[src/rtl/uart_rx.sv]
// UART receiver: 8 data bits, no parity, 1 stop bit, LSB first.
// The rx line is double-synchronised and every bit is sampled at mid-bit.
module uart_rx #(
    parameter int CLOCK_SCALE_BITS = 16
) (
    input  logic                        clk,
    input  logic                        rst,
    input  logic [CLOCK_SCALE_BITS-1:0] cyclesPerBit,
    input  logic                        rx,
    output logic                        busy,
    output logic [7:0]                  dataOut,
    output logic                        dataAvailable,
    input  logic                        dataRead,
    output logic                        overrunError,
    output logic                        framingError
);

    // state | meaning
    // IDLE  | waiting for a falling edge on the synchronised line
    // START | counting to mid start bit to reject glitches
    // DATA  | sampling 8 data bits at mid-bit
    // STOP  | sampling the stop bit, then publishing or discarding the byte
    typedef enum logic [1:0] {IDLE, START, DATA, STOP} state_e;

    localparam logic [CLOCK_SCALE_BITS-1:0] ONE = CLOCK_SCALE_BITS'(1);

    state_e                      state_q, state_d;
    logic [CLOCK_SCALE_BITS-1:0] delay_q, delay_d;
    logic [2:0]                  bit_q, bit_d;
    logic [7:0]                  shift_q, shift_d;
    logic [7:0]                  data_q, data_d;
    logic                        avail_q, avail_d;
    logic                        overrun_q, overrun_d;
    logic                        ferr_q, ferr_d;
    logic                        sync1_q, rx_sync_q, rx_prev_q;

    logic [CLOCK_SCALE_BITS-1:0] half_bit;
    logic [CLOCK_SCALE_BITS-1:0] delay_inc;

    assign half_bit  = cyclesPerBit >> 1;
    assign delay_inc = delay_q + ONE;

    always_ff @(posedge clk or posedge rst) begin
        if (rst) begin
            sync1_q   <= 1'b1;
            rx_sync_q <= 1'b1;
            rx_prev_q <= 1'b1;
        end else begin
            sync1_q   <= rx;
            rx_sync_q <= sync1_q;
            rx_prev_q <= rx_sync_q;
        end
    end

    always_ff @(posedge clk or posedge rst) begin
        if (rst) begin
            state_q   <= IDLE;
            delay_q   <= '0;
            bit_q     <= '0;
            shift_q   <= '0;
            data_q    <= '0;
            avail_q   <= 1'b0;
            overrun_q <= 1'b0;
            ferr_q    <= 1'b0;
        end else begin
            state_q   <= state_d;
            delay_q   <= delay_d;
            bit_q     <= bit_d;
            shift_q   <= shift_d;
            data_q    <= data_d;
            avail_q   <= avail_d;
            overrun_q <= overrun_d;
            ferr_q    <= ferr_d;
        end
    end

    always_comb begin
        state_d   = state_q;
        delay_d   = delay_q;
        bit_d     = bit_q;
        shift_d   = shift_q;
        data_d    = data_q;
        avail_d   = avail_q;
        overrun_d = overrun_q;
        ferr_d    = 1'b0;

        if (dataRead && avail_q) begin
            avail_d   = 1'b0;
            overrun_d = 1'b0;
        end

        case (state_q)
            IDLE: begin
                delay_d = '0;
                bit_d   = '0;
                if (rx_prev_q && !rx_sync_q) begin
                    state_d = START;
                end
            end
            START: begin
                delay_d = delay_inc;
                if (delay_inc == half_bit) begin
                    delay_d = '0;
                    state_d = rx_sync_q ? IDLE : DATA;
                end
            end
            DATA: begin
                delay_d = delay_inc;
                if (delay_inc == cyclesPerBit) begin
                    delay_d        = '0;
                    shift_d[bit_q] = rx_sync_q;
                    bit_d          = bit_q + 3'd1;
                    if (bit_q == 3'd7) begin
                        state_d = STOP;
                    end
                end
            end
            STOP: begin
                delay_d = delay_inc;
                if (delay_inc == cyclesPerBit) begin
                    delay_d = '0;
                    state_d = IDLE;
                    if (rx_sync_q) begin
                        data_d  = shift_q;
                        avail_d = 1'b1;
                        // A read landing on the completion cycle consumes the old byte, so no overrun.
                        if (avail_q && !dataRead) begin
                            overrun_d = 1'b1;
                        end
                    end else begin
                        ferr_d = 1'b1;
                    end
                end
            end
            default: state_d = IDLE;
        endcase
    end

    assign busy          = (state_q != IDLE);
    assign dataOut       = data_q;
    assign dataAvailable = avail_q;
    assign overrunError  = overrun_q;
    assign framingError  = ferr_q;

endmodule

[config.mk]
export PLATFORM = asap7
export DESIGN_NAME = uart_rx
export DESIGN_NICKNAME = d
export VERILOG_FILES = /design/src/rtl/uart_rx.sv
export SDC_FILE = /design/constraint.sdc
export NUM_CORES = 1
export LEC_CHECK = 0
export ABC_AREA = 0
export BUFFER_PORTS_ARGS = -buffer_cell BUFx2_ASAP7_75t_R
export CAP_MARGIN = 30
export CORE_AREA = 1 1 9.8 16.4
export CORNER = BC
export CTS_CLUSTER_SIZE = 16
export DETAILED_ROUTE_END_ITERATION = 7
export DIE_AREA = 0 0 10.8 17.4
export GPL_TIMING_DRIVEN = 0
export MAX_ROUTING_LAYER = M5
export PLACE_DENSITY = 0.57
export SLEW_MARGIN = 20
export SYNTH_ARGS = -nofsm -noshare
export SYNTH_HDL_FRONTEND = slang
export SYNTH_SLANG_ARGS = --single-unit
[constraint.sdc]
# times in ps, capacitances in fF
create_clock -name clk -period 430 [get_ports clk]
set_clock_uncertainty 10 [all_clocks]
set_input_delay 21.5 -clock clk [delete_from_list [all_inputs] [get_ports clk]]
set_output_delay 21.5 -clock clk [all_outputs]
set_load 5 [all_outputs]
==> impl_summary.md, run 1 <==
Clocking
The longest clock path from root to sink contains 2 buffers. The total clock buffers created by CTS is 5. The number of H-tree levels is 2. The library cell used as clock root buffer is BUFx4. Clock latency on the worst-skew pair, taken at its later pin, is 45 ps. The clock input transition at the sequential cells of the worst setup and hold paths is 22 ps. After clock tree synthesis, the setup repair step added 0 buffers. The TritonCTS clock tree is built. Counting every sink on the clock net gives 43.

Setup path
For the worst setup path, the data arrival time is 372 ps. Along the worst path, the maximum fanout reaches 10. The category of cells accounting for the largest share of critical-path delay is simple AND/OR/NAND/NOR gates. The endpoint class of the critical path is a register.

The slowest cell on the critical path is DFFASRHQNx1. The type of the worst setup path is register to register. The cell count along the critical path is 12. The signal on the critical path passes through BUFx4f > OR4x2 > BUFx6f > OR3x2 > OA31x2 > OAI21x1 > AND5x2 > AND3x1 > BUFx6f > BUFx6f > AO21x1 > OA21x2. The critical path ends at shift_q[2]. In this run the register-to-register setup slack is 78 ps.

The worst register-to-register path begins at delay_q[0]. The critical path data required time is 451 ps. The peak per-stage delay on the critical path is 47 ps. The number of cells on the worst reg-to-reg path is 12. The critical path contains buffers and inverters numbering 4 combined. The worst setup path is launched from a register. Tracing the worst setup path back leads to its startpoint at delay_q[0]. The worst register-to-register path ends at shift_q[2]. The cell seen most often among critical-path stages is BUFx6f.

Finish
The post-layout instance area is 54.41 sq um. The share of post-route cells with drive strength above 1 is 34.67%. Excluding fillers, the count of instances in the completed layout stands at 536.

The number of antenna diodes in the final layout is 0. In the final design database the tool counted 443 nets. The synthesis-to-finish area growth is 19.50%.

Die
The overall die area is 187.9 sq um. The die is 10.80 um wide. The row count is 56. The number of placed I/O pins is 32.

The starting utilization of the core area is 34.42%. The die is 17.40 um tall. In this run the standard cell core region covers 132.3 sq um.

Place
The final weighted congestion of routability-driven global placement is 0.5773. In this run the cell area measured after placement is 52.84 sq um. Counting tap cells, the placed design contains a total of 520 instances.

Port buffering added 30 buffers. The HPWL after detailed placement is 694.4 um.

Timing
The final critical path takes up 81.79% of the cycle. The clock period could shrink to 351.7 ps. Setup repair after global routing left no endpoint under its margin. Based on the critical path, the design can be clocked at up to 2844 MHz.

The final-report max-slew violation count is 0. Setup total negative slack on the finished layout was measured at 0 ps. Setup violations remaining at the end of the flow were counted as 0. The worst slew slack as a fraction of its limit is 52.40%. The number of hold violations in the final report is 0. At the pin with the least slew margin, the transition time is 152.3 ps.

Drt
The number of remaining DRC errors is 0. The pre-antenna-repair detailed-routing pass consisted of 3 iterations. The detail-routed net length per standard cell is 1.638 um. The count of nets left with antenna violations after detail routing is 0. The detailed router's first-iteration violation count is 71. For this block, the routed nets add up to 878 um of wire. The routed layout has 3096 vias. Dividing the detail-routed via count by the number of cells gives 5.776.

Power and ir drop
The worst-case IR drop observed on VDD is 1.487 mV. Power spread over the standard cell area amounts to 6447 nW/um^2. The sum of internal, switching and leakage power is 0.3508 mW. The leakage power of the design is 29.26 nW.

Min path
The tightest min-delay check is of the primary input to register type.

Synthesis
For this run, the number of Yosys warnings is 1. The number of unique standard cell types used by synthesis is 36. For this run, the register share of the synthesized area comes to 35.80%. The count of state elements after synthesis is 43.

In the synthesized netlist, the number of instances is 336. The synthesized cell area is 45.53 sq um. The fraction of post-synthesis cell area in the top cell type by area is 35.80%. After synthesis, the most frequently instantiated cells are INVx1, DFFASRHQNx1, AND3x1, AND2x2, NAND2x1. By area the synthesized netlist is led by DFFASRHQNx1, AND3x1, XNOR2x2. Among all flip-flop cells after synthesis, the most frequent one is DFFASRHQNx1.

The average size of a mapped cell is 0.1355 sq um. The top cell type by total area after synthesis is DFFASRHQNx1. The proportion of register bits with asynchronous set or reset after synthesis is 100.0%.

In the post-synthesis netlist, the cell with the most instances is INVx1.

GRT
The maximum number of pins on one net before global-route repair is 44. The overall fraction of global-route tracks in use is 7.962%. The leftover overflow at the end of global routing is 0.

The number of global-route vias before repair is 3128. The wire length of the first global-routing pass is 1.463 mm.

Flow run
The total of max-cap violations is 0.

Outcome
The run finished with clean final reports.
==> per-layer routing <==
metal,vias to the layer above,track usage (%),routed length (um)
M7,-,-,0
M6,0,-,0
M5,0,1.674,24
M4,19,1.461,37
M3,83,14.94,523
M2,1714,11.02,293
M1,1280,-,-
==> what timing repair did <==
item	in CTS	in global routing
endpoints found under the setup margin	0	0
endpoints found under the hold margin	3	1
hold buffers	7	1
resized for setup	0	0
==> cells in the final DEF (no fill, tap or decap), types with 2 or more instances in the layout <==
master,n
AO21x1,16
BUFx4,5
OA21x2,18
AOI22x1,2
OR2x2,6
OR4x1,6
AO32x1,2
OA31x2,6
XNOR2x2,14
BUFx2,47
BUFx6f,5
AND2x2,20
TIEHIx1,43
OR5x1,7
NOR3x1,9
BUFx3,2
OAI21x1,13
XOR2x2,7
AOI21x1,12
OA211x2,5
OR3x1,15
DFFASRHQNx1,43
AND3x1,27
NOR2x1,9
INVx1,44
NAND2x1,19
AND4x1,8
==> flip-flops by register name (all words and copies together) (netlist names) <==
signal	flops
dataOut	8
state_q	2
rx_sync_q	1
bit_q	3
dataAvailable	1
delay_q	16
sync1_q	1
framingError	1
shift_q	8
rx_prev_q	1
overrunError	1
==> final cells by class <==
| type | instances | area, sq um |
|---|---|---|
| clock inverters | 3 | 0.4811 |
| fillers | 703 | 77.86 |
| well taps | 112 | 3.266 |
| clock buffers | 5 | 0.5103 |
| multi-input cells | 230 | 25.54 |
| flip-flops and latches | 43 | 16.30 |
| repair buffers | 38 | 2.770 |
| plain buffers | 17 | 1.677 |
| inverters | 45 | 1.983 |
| tie cells | 43 | 1.881 |
==> cell families (layout without fill, tap and decap cells) <==
kind of cell,after synthesis,after routing,share of synthesized area (%)
other,1,43,0.09606
AO/OA/AOI/OAI,77,77,20.04
XOR/XNOR,21,21,7.397
AND/OR/NAND/NOR,132,132,28.66
flip-flops,43,43,35.80
buffers and inverters,62,108,8.005
==> worst reg2reg max path, stage by stage (launching register included) <==
cell and delay (ps):
DFFASRHQNx1 47, BUFx4f 21, OR4x2 43, BUFx6f 23
OR3x2 32, OA31x2 28, OAI21x1 16, AND5x2 33
AND3x1 22, BUFx6f 16, BUFx6f 18, AO21x1 15
OA21x2 16
==> where the power goes <==
group	switching [mW]	leakage (nW)	internal [mW]
clock	0.0574	0.589	0.0331
sequential	0.00636	4.61	0.107
combinational	0.0847	24.1	0.0627
total	0.148	29.3	0.202
==> worst min-delay path by stage <==
stage | end | slack [ps] | startpoint | cells after the start
global route | overrunError | 4 | dataRead | 5
CTS | bit_q[1] | 0.7 | rst | 2
global placement | sync1_q | 13 | rx | 1
detailed placement | sync1_q | 13 | rx | 1
floorplan | sync1_q | 2 | rx | 0
finish | overrunError | 4 | dataRead | 5
==> stage by stage <==
step | utilization (%) | hold WS (ps) | setup slack, ps
floorplan | - | 1.528 | 103.5
global placement | 39.94 | 12.69 | 85.78
detailed placement | 39.95 | 12.66 | 85.27
CTS | 41.08 | 0.7433 | 80.40
global route | 41.14 | 3.875 | 71.45
finish | 41.14 | 4.452 | 78.32
No activity file was read; power rests on OpenSTA's default activity.
==> inputs of run 2 (changes only) <==
--- a/config.mk
+++ b/config.mk
@@ -15,7 +15,7 @@
 export DIE_AREA = 0 0 10.8 17.4
 export GPL_TIMING_DRIVEN = 0
 export MAX_ROUTING_LAYER = M5
-export PLACE_DENSITY = 0.57
+export PLACE_DENSITY = 0.59
 export SLEW_MARGIN = 20
 export SYNTH_ARGS = -nofsm -noshare
 export SYNTH_HDL_FRONTEND = slang
==> constraint.sdc (replaced) <==
# times in ps, capacitances in fF
create_clock -name clk -period 311 [get_ports clk]
set_clock_uncertainty 10 [all_clocks]
set_input_delay 15.55 -clock clk [delete_from_list [all_inputs] [get_ports clk]]
set_output_delay 15.55 -clock clk [all_outputs]
set_load 5 [all_outputs]
==> run 2 against run 1 <==
Effect of this change:
- the flow now finishes with violations (negative setup slack)
- utilization up 3.5 points
- via count up 8.0%
- maximum frequency up 8.1%
- combinational power up 85%
==> impl_summary.md, run 2 (synthesis gave the netlist of run 1 again) <==
Setup path
The critical path data required time is 333 ps (-118 ps). The signal on the critical path passes through BUFx6f > OR4x2 > BUFx6f > BUFx6f > OR4x1 > OA211x2 > OA31x2 > AND4x2 > AND3x4 > BUFx6f > BUFx4f > NAND2x1 > OA21x2. The worst setup path is launched from a register. The worst path buffer plus inverter count is 5 (+1). STA classifies the critical path endpoint as a register. The slowest cell on the critical path is DFFASRHQNx1. The peak per-stage delay on the critical path is 48 ps (+2 ps). On the critical path the largest part of the delay comes from simple AND/OR/NAND/NOR gates. The type of the worst setup path is register to register. The cell seen most often among critical-path stages is BUFx6f. The biggest fanout along the worst timing path is 7 (-3). The arrival time of the worst setup path is 347 ps (-25 ps).

Clocking
The number of H-tree levels is 2 (unchanged). The number of sinks driven by the clock tree is 43 (unchanged). The clock input transition at the sequential cells of the worst setup and hold paths is 22 ps (about the same). The tree is rooted in a BUFx4. The total clock buffers created by CTS is 5 (unchanged). The clock network latency to the later pin of the worst-skew pair is 44 ps (about the same).

TritonCTS built the clock tree. The maximum clock insertion buffer count came to 2 (unchanged).

Finish
The most common cell after layout, fill and taps aside is BUFx2. The number of nets in the layout is 477 (+7.7%). The post-layout utilization of the core is 44.65% (+3.5 points).

Counting flops per register, the top entry is delay_q. The share of post-route cells with drive strength above 1 was 41.05% (+6.4 points). The antenna diode count is 0 (unchanged). The number of flip-flops in the largest register is 16 (unchanged). Compared with the post-synthesis result, the final layout area differs by 29.72%. In the layout the commonest cells are BUFx2, INVx1, DFFASRHQNx1, TIEHIx1, AND3x1. The number of non-filler instances in the completed layout is 570 (+6.3%). The post-layout instance area came to 59.06 sq um (+8.5%).

Timing
The final worst slack is -14.37 ps (-92.69 ps). The final worst hold slack is 5.294 ps (+0.8424 ps). The final-report max-slew violation count is 0 (unchanged). The measured slew at the worst slew-check pin was 148.9 ps (-3.397 ps).

The worst slew slack as a fraction of its limit is 53.46% (+1.1 points). Setup repair after global routing could not meet its margin everywhere. The peak clock frequency supported by timing is 3073 MHz (+8.1%). The final count of negative-setup-slack endpoints came to 36 (+36). The post-route fraction of the period consumed by the critical path is 104.6% (+23 points). The final critical path time including I/O delays and setup is 325.4 ps (-26.31 ps). The setup TNS after final layout is -338.8 ps (-338.8 ps). The number of hold violations in the final report is 0 (unchanged).

Outcome
The final reports fail on negative setup slack. The flow ran to the end, but the final reports show violations.

Power and ir drop
The maximum ir drop on the vdd rail was 2.188 mV (+47%). The combinational cell fraction of total power is 49.1% (+7.1 points). The clock group share of total power was 22.8% (-3.0 points). The cell-internal power came to 0.3288 mW (+63%).

The sum of internal, switching and leakage power is 0.5540 mW (+58%). The switching power share of the total is 40.63% (-1.7 points). The power per cell area was 9379 nW/um^2 (+45%). The leakage power of the design is 35.58 nW (+22%). The reported net switching power is 0.2251 mW (+52%).

The portion of total power attributed to sequential cells was 28.1% (-4.1 points).

Drt
The length of the first detailed-routing pass in iterations is 3 (unchanged). The wire length on M3 is 587 um (+12%). The count of nets left with antenna violations after detail routing was 0 (unchanged).

The total length of routed M4 wires came to 38 um (+2.7%). The total number of vias is 3343 (+8.0%). The detail-routed net length per standard cell was 1.665 um (+1.6%).

The detailed router's first-iteration violation count was 78 (+9.9%). The detailed-route wire length was 949 um (+8.1%). The number of remaining DRC errors was 0 (unchanged). The total routed wire length on the M2 layer was 298 um (+1.7%). The via count normalized by instance count was 5.865 (+1.5%).

Place
The detailed placement HPWL came to 696.8 um (+0.35%). The worst setup slack after placement is -30.19 ps (-115.5 ps). The total instance count after detailed placement was 520 (unchanged). The standard cell area after detailed placement is 52.94 sq um (+0.19%). The total of buffers placed on input and output ports is 30 (unchanged). The final weighted congestion of routability-driven global placement is 0.5765 (-0.14%).

Min path
The worst min-delay path category is primary input to register.

Flow run
The total of max-cap violations came to 0 (unchanged).

Die
The number of placed I/O pins came to 32 (unchanged). The starting utilization of the core area is 34.42% (unchanged). The width of the chip came to 10.80 um (unchanged).

The overall die area is 187.9 sq um (unchanged). The row count was 56 (unchanged). The die extent in y is 17.40 um (unchanged).

The area of the placeable core is 132.3 sq um (unchanged).

GRT
The overall fraction of global-route tracks in use is 8.444% (+0.48 points). The wire length of the first global-routing pass is 1.556 mm (+6.4%). The leftover overflow at the end of global routing was 0 (unchanged). The maximum number of pins on one net before global-route repair was 44 (unchanged). The number of global-route vias before repair was 3326 (+6.3%).
[run 2: cell count changes in the layout (fill, tap and decap cells not counted), sizes merged]
cell and delta:
BUF +34
[run 2: worst reg2reg max path, delay by kind of cell (launching register included)]
kind,cells,stage delay [ps]
buf+inv,5,83
flops,1,48
simple gates,5,111
compound gates,3,61
[run 2: repair_timing]
item | CTS | global route
setup buffers | 24 | 5
gates cloned | 1 | 3
endpoints found under the setup margin | 38 | 39
pin swaps | 21 | 17
gates resized for setup | 18 | 11
hold endpoints to repair | 38 | 0
hold buffers | 9 | 0
[run 2: metal layers]
metal | share of wire, % | GRT usage, %
M4 | 4.0 | 1.350
M3 | 62 | 16.13
M5 | 2.6 | 1.739
M7 | 0 | -
M6 | 0 | -
M2 | 31 | 11.55
[run 2: layout make-up]
type	instances	area, sq um
fill	714	73.21
multi-input combinational	230	26.24
sequential	43	16.30
timing repair buffer	72	6.313
tap	112	3.266
buffer	17	2.085
inverter	45	1.983
tie	43	1.881
clock buffer	5	0.5103
clock inverter	3	0.4811
[run 2: path summary, 6_finish.rpt]
kind	start	end	slack [ps]	cells past startpoint
max	delay_q[0]	shift_q[0]	-14	13
min	rx	sync1_q	5	5
max reg2reg	delay_q[0]	shift_q[0]	-14	13
min reg2reg	sync1_q	rx_sync_q	21	1
max in group asynchronous	rst	rx_prev_q	233	3
min in group asynchronous	rst	shift_q[3]	6	3
[run 2: power by group through the flow]
stage | Clock (mW) | Sequential (mW) | Combinational (mW)
after floorplan | 0 | 0.160 | 0.174
after global placement | 0 | 0.161 | 0.205
after detailed placement | 0 | 0.161 | 0.206
after CTS | 0.130 | 0.156 | 0.270
after global routing | 0.136 | 0.156 | 0.283
final | 0.126 | 0.156 | 0.272
==> inputs of run 3 (changes only) <==
--- a/config.mk
+++ b/config.mk
@@ -6,16 +6,16 @@
 export NUM_CORES = 1
 export LEC_CHECK = 0
 export ABC_AREA = 0
-export BUFFER_PORTS_ARGS = -buffer_cell BUFx2_ASAP7_75t_R
 export CAP_MARGIN = 30
 export CORE_AREA = 1 1 9.8 16.4
 export CORNER = BC
 export CTS_CLUSTER_SIZE = 16
 export DETAILED_ROUTE_END_ITERATION = 7
 export DIE_AREA = 0 0 10.8 17.4
+export DONT_BUFFER_PORTS = 1
 export GPL_TIMING_DRIVEN = 0
 export MAX_ROUTING_LAYER = M5
-export PLACE_DENSITY = 0.59
+export PLACE_DENSITY = 0.5
 export SLEW_MARGIN = 20
 export SYNTH_ARGS = -nofsm -noshare
 export SYNTH_HDL_FRONTEND = slang
==> constraint.sdc (replaced) <==
# times in ps, capacitances in fF
create_clock -name clk -period 311 [get_ports clk]
set_clock_uncertainty 10 [all_clocks]
set_input_delay 93.3 -clock clk [delete_from_list [all_inputs] [get_ports clk]]
set_output_delay 93.3 -clock clk [all_outputs]
set_load 5 [all_outputs]
==> run 3 against run 2 <==
Effect of this change:
- the flow still finishes with violations (negative setup slack)
- utilization shrank 2.5 points
- sequential share of layout area grew 1.6 points
- clock-buffer cell count did not move
- critical path depth unchanged
- critical endpoint is now delay_q[2]
==> impl_summary.md, run 3 (synthesis gave the netlist of run 1 again) <==
Outcome
The flow ran to the end, but the final reports show violations. The final reports fail on negative setup slack.

Power and ir drop
The power per cell area is 9271 nW/um^2 (-1.1%). The leakage power of the design is 33.21 nW (-6.7%). The maximum ir drop on the vdd rail was 2.824 mV (+29%).

Setup path
The endpoint class of the critical path is a register. The slowest cell on the critical path is DFFASRHQNx1. The nature of the critical path startpoint is a register. Broken down by cell family, the worst path's largest delay share belongs to simple AND/OR/NAND/NOR gates. The cell that appears most often on the critical path is BUFx6f. The critical path in this run is classified as register to register.

The critical path data required time is 332 ps (about the same). The number of cells traversed by the worst register-to-register path is 13 (unchanged). The worst path buffer plus inverter count is 5 (unchanged). The arrival time of the worst setup path is 346 ps (about the same). In this run the critical register-to-register path is captured at delay_q[2]. The setup slack on the worst flop-to-flop path is -14 ps (about the same). The critical path goes through BUFx6f > OR4x2 > BUFx6f > BUFx6f > OR4x1 > OA211x2 > OA31x2 > AND4x2 > BUFx3 > AOI21x1 > OR2x2 > BUFx6f > AND3x1.

The origin of the critical flop-to-flop path is delay_q[0]. The peak per-stage delay on the critical path is 48 ps (about the same). The biggest fanout along the worst timing path is 7 (unchanged).

Timing
The worst slew slack as a fraction of its limit came to 52.12% (-1.3 points). The setup TNS after final layout is -356.1 ps (-17.29 ps). The post-route fraction of the period consumed by the critical path is 104.5% (-0.15 points). The final critical path time including I/O delays and setup came to 324.9 ps (-0.4669 ps). The final-report max-slew violation count was 0 (unchanged). The number of hold violations in the final report came to 0 (unchanged).

The measured slew at the worst slew-check pin was 153.2 ps (+4.285 ps). The final count of negative-setup-slack endpoints is 38 (+5.6%). The final worst slack is -13.90 ps (+0.4669 ps). The peak clock frequency supported by timing came to 3078 MHz (+0.14%). Setup repair after global routing could not meet its margin everywhere.

GRT
The number of global-route vias before repair is 3057 (-8.1%). The wire length of the first global-routing pass was 1.536 mm (-1.3%). The overall fraction of global-route tracks in use is 8.631% (+0.19 points). The maximum number of pins on one net before global-route repair was 44 (unchanged). The leftover overflow at the end of global routing is 0 (unchanged).

Die
The width of the chip is 10.80 um (unchanged). The overall die area is 187.9 sq um (unchanged). The area of the placeable core is 132.3 sq um (unchanged). The die extent in y is 17.40 um (unchanged). The starting utilization of the core area is 34.42% (unchanged). The number of placed I/O pins is 32 (unchanged).

The row count was 56 (unchanged).

Min path
The worst min-delay path category is register to register. For hold timing, the worst endpoint is rx_sync_q. The worst hold path begins at sync1_q.

The number of cells on the worst hold path came to 1 (-4).

Finish
The area of combinational cells with multiple inputs is 26.32 sq um (+0.28%). The register with the most flip-flops in the final layout is delay_q. The post-layout utilization of the core is 42.16% (-2.5 points). The most common cell after layout, fill and taps aside is INVx1. The number of flip-flops in the largest register was 16 (unchanged). The area used by sequential logic in the layout is 16.30 sq um (unchanged). In the layout the commonest cells are INVx1, DFFASRHQNx1, TIEHIx1, AND3x1, BUFx3. The share of post-route cells with drive strength above 1 is 34.78% (-6.3 points). Relative to the synthesized area, the layout overhead comes to 22.48%. The antenna diode count is 0 (unchanged). The fill cell total of the finished layout is 722 (+1.1%). The post-layout instance area is 55.77 sq um (-5.6%). The number of nets in the layout is 433 (-9.2%).

Drt
The detailed router's first-iteration violation count is 69 (-12%). The total number of vias is 3147 (-5.9%). The length of the first detailed-routing pass in iterations is 4 (+1).

The detail-routed net length per standard cell was 1.859 um (+12%). The via count normalized by instance count is 5.983 (+2.0%). The count of nets left with antenna violations after detail routing was 0 (unchanged).

The detailed-route wire length was 978 um (+3.1%). The number of remaining DRC errors is 0 (unchanged).

Clocking
The number of sinks driven by the clock tree is 43 (unchanged). CTS placed an instance of BUFx4 at the clock tree root. The clock input transition at the sequential cells of the worst setup and hold paths is 22 ps (about the same).

The number of H-tree levels is 2 (unchanged). The clock network latency to the later pin of the worst-skew pair is 45 ps (about the same). The TritonCTS clock tree is built. The maximum clock insertion buffer count is 2 (unchanged).

The total clock buffers created by CTS is 5 (unchanged).

Flow run
The total of max-cap violations was 0 (unchanged).

Place
The worst setup slack after placement is -30.31 ps (-0.1173 ps). The total of buffers placed on input and output ports came to 0 (-100%). The standard cell area after detailed placement is 50.75 sq um (-4.1%). The detailed placement HPWL is 717.4 um (+3.0%). The final weighted congestion of routability-driven global placement is 0.5633 (-2.3%).
==> run 3: changes by cell type in the layout (fill, tap and decap cells not counted), sizes merged <==
cell,previous run,this run
CKINVDC,1,0
INV,47,48
NAND2,20,21
BUF,94,49
==> run 3: worst max-delay path by stage <==
stage	from	endpoint	slack (ps)	depth (start not counted)
2_1_floorplan	delay_q[1]	shift_q[0]	-12	12
3_3_place_gp	delay_q[1]	shift_q[1]	-30	12
3_5_place_dp	delay_q[2]	shift_q[2]	-30	11
6_report	delay_q[0]	delay_q[2]	-14	13
5_1_grt	delay_q[0]	delay_q[2]	-21	13
4_1_cts	delay_q[1]	shift_q[1]	-12	12
==> run 3: layout make-up <==
cell class	count	share of cell area, %
tie cells	43	3.373
repair buffers	27	5.229
plain buffers	17	4.157
multi-input cells	231	47.19
inverters	45	3.556
clock buffers	5	0.9150
flip-flops and latches	43	29.23
well taps	112	5.856
clock inverters	3	0.4967
==> run 3: per-stage QoR <==
| stage | power [mW] | cells | hold slack [ps] |
|---|---|---|---|
| after floorplan | 0.3337 | 378 | 20.83 |
| after global placement | 0.3572 | 490 | 21.01 |
| after detailed placement | 0.3572 | 490 | 21.28 |
| after CTS | 0.5209 | 522 | 21.48 |
| after global routing | 0.5366 | 526 | 21.72 |
| final | 0.5170 | 526 | 21.26 |
==> run 3: power breakdown <==
| group | switching [mW] | total [mW] | internal, mW |
|---|---|---|---|
| Clock | 0.0810 | 0.127 | 0.0456 |
| Sequential | 0.00792 | 0.155 | 0.147 |
| Combinational | 0.124 | 0.235 | 0.111 |
| Total | 0.213 | 0.517 | 0.304 |
==> run 3: layer usage <==
layer  global-route usage, %  wire length (um)
M2                     10.96               297
M3                     16.36               587
M4                     2.124                58
M5                     2.109                35
M6                         -                 0
M7                         -                 0
==> run 3: timing repair <==
item,CTS,global route
gates cloned,3,2
setup endpoints to repair,38,40
pin swaps,20,16
hold buffers,0,0
setup buffers,21,2
gates resized for setup,16,14
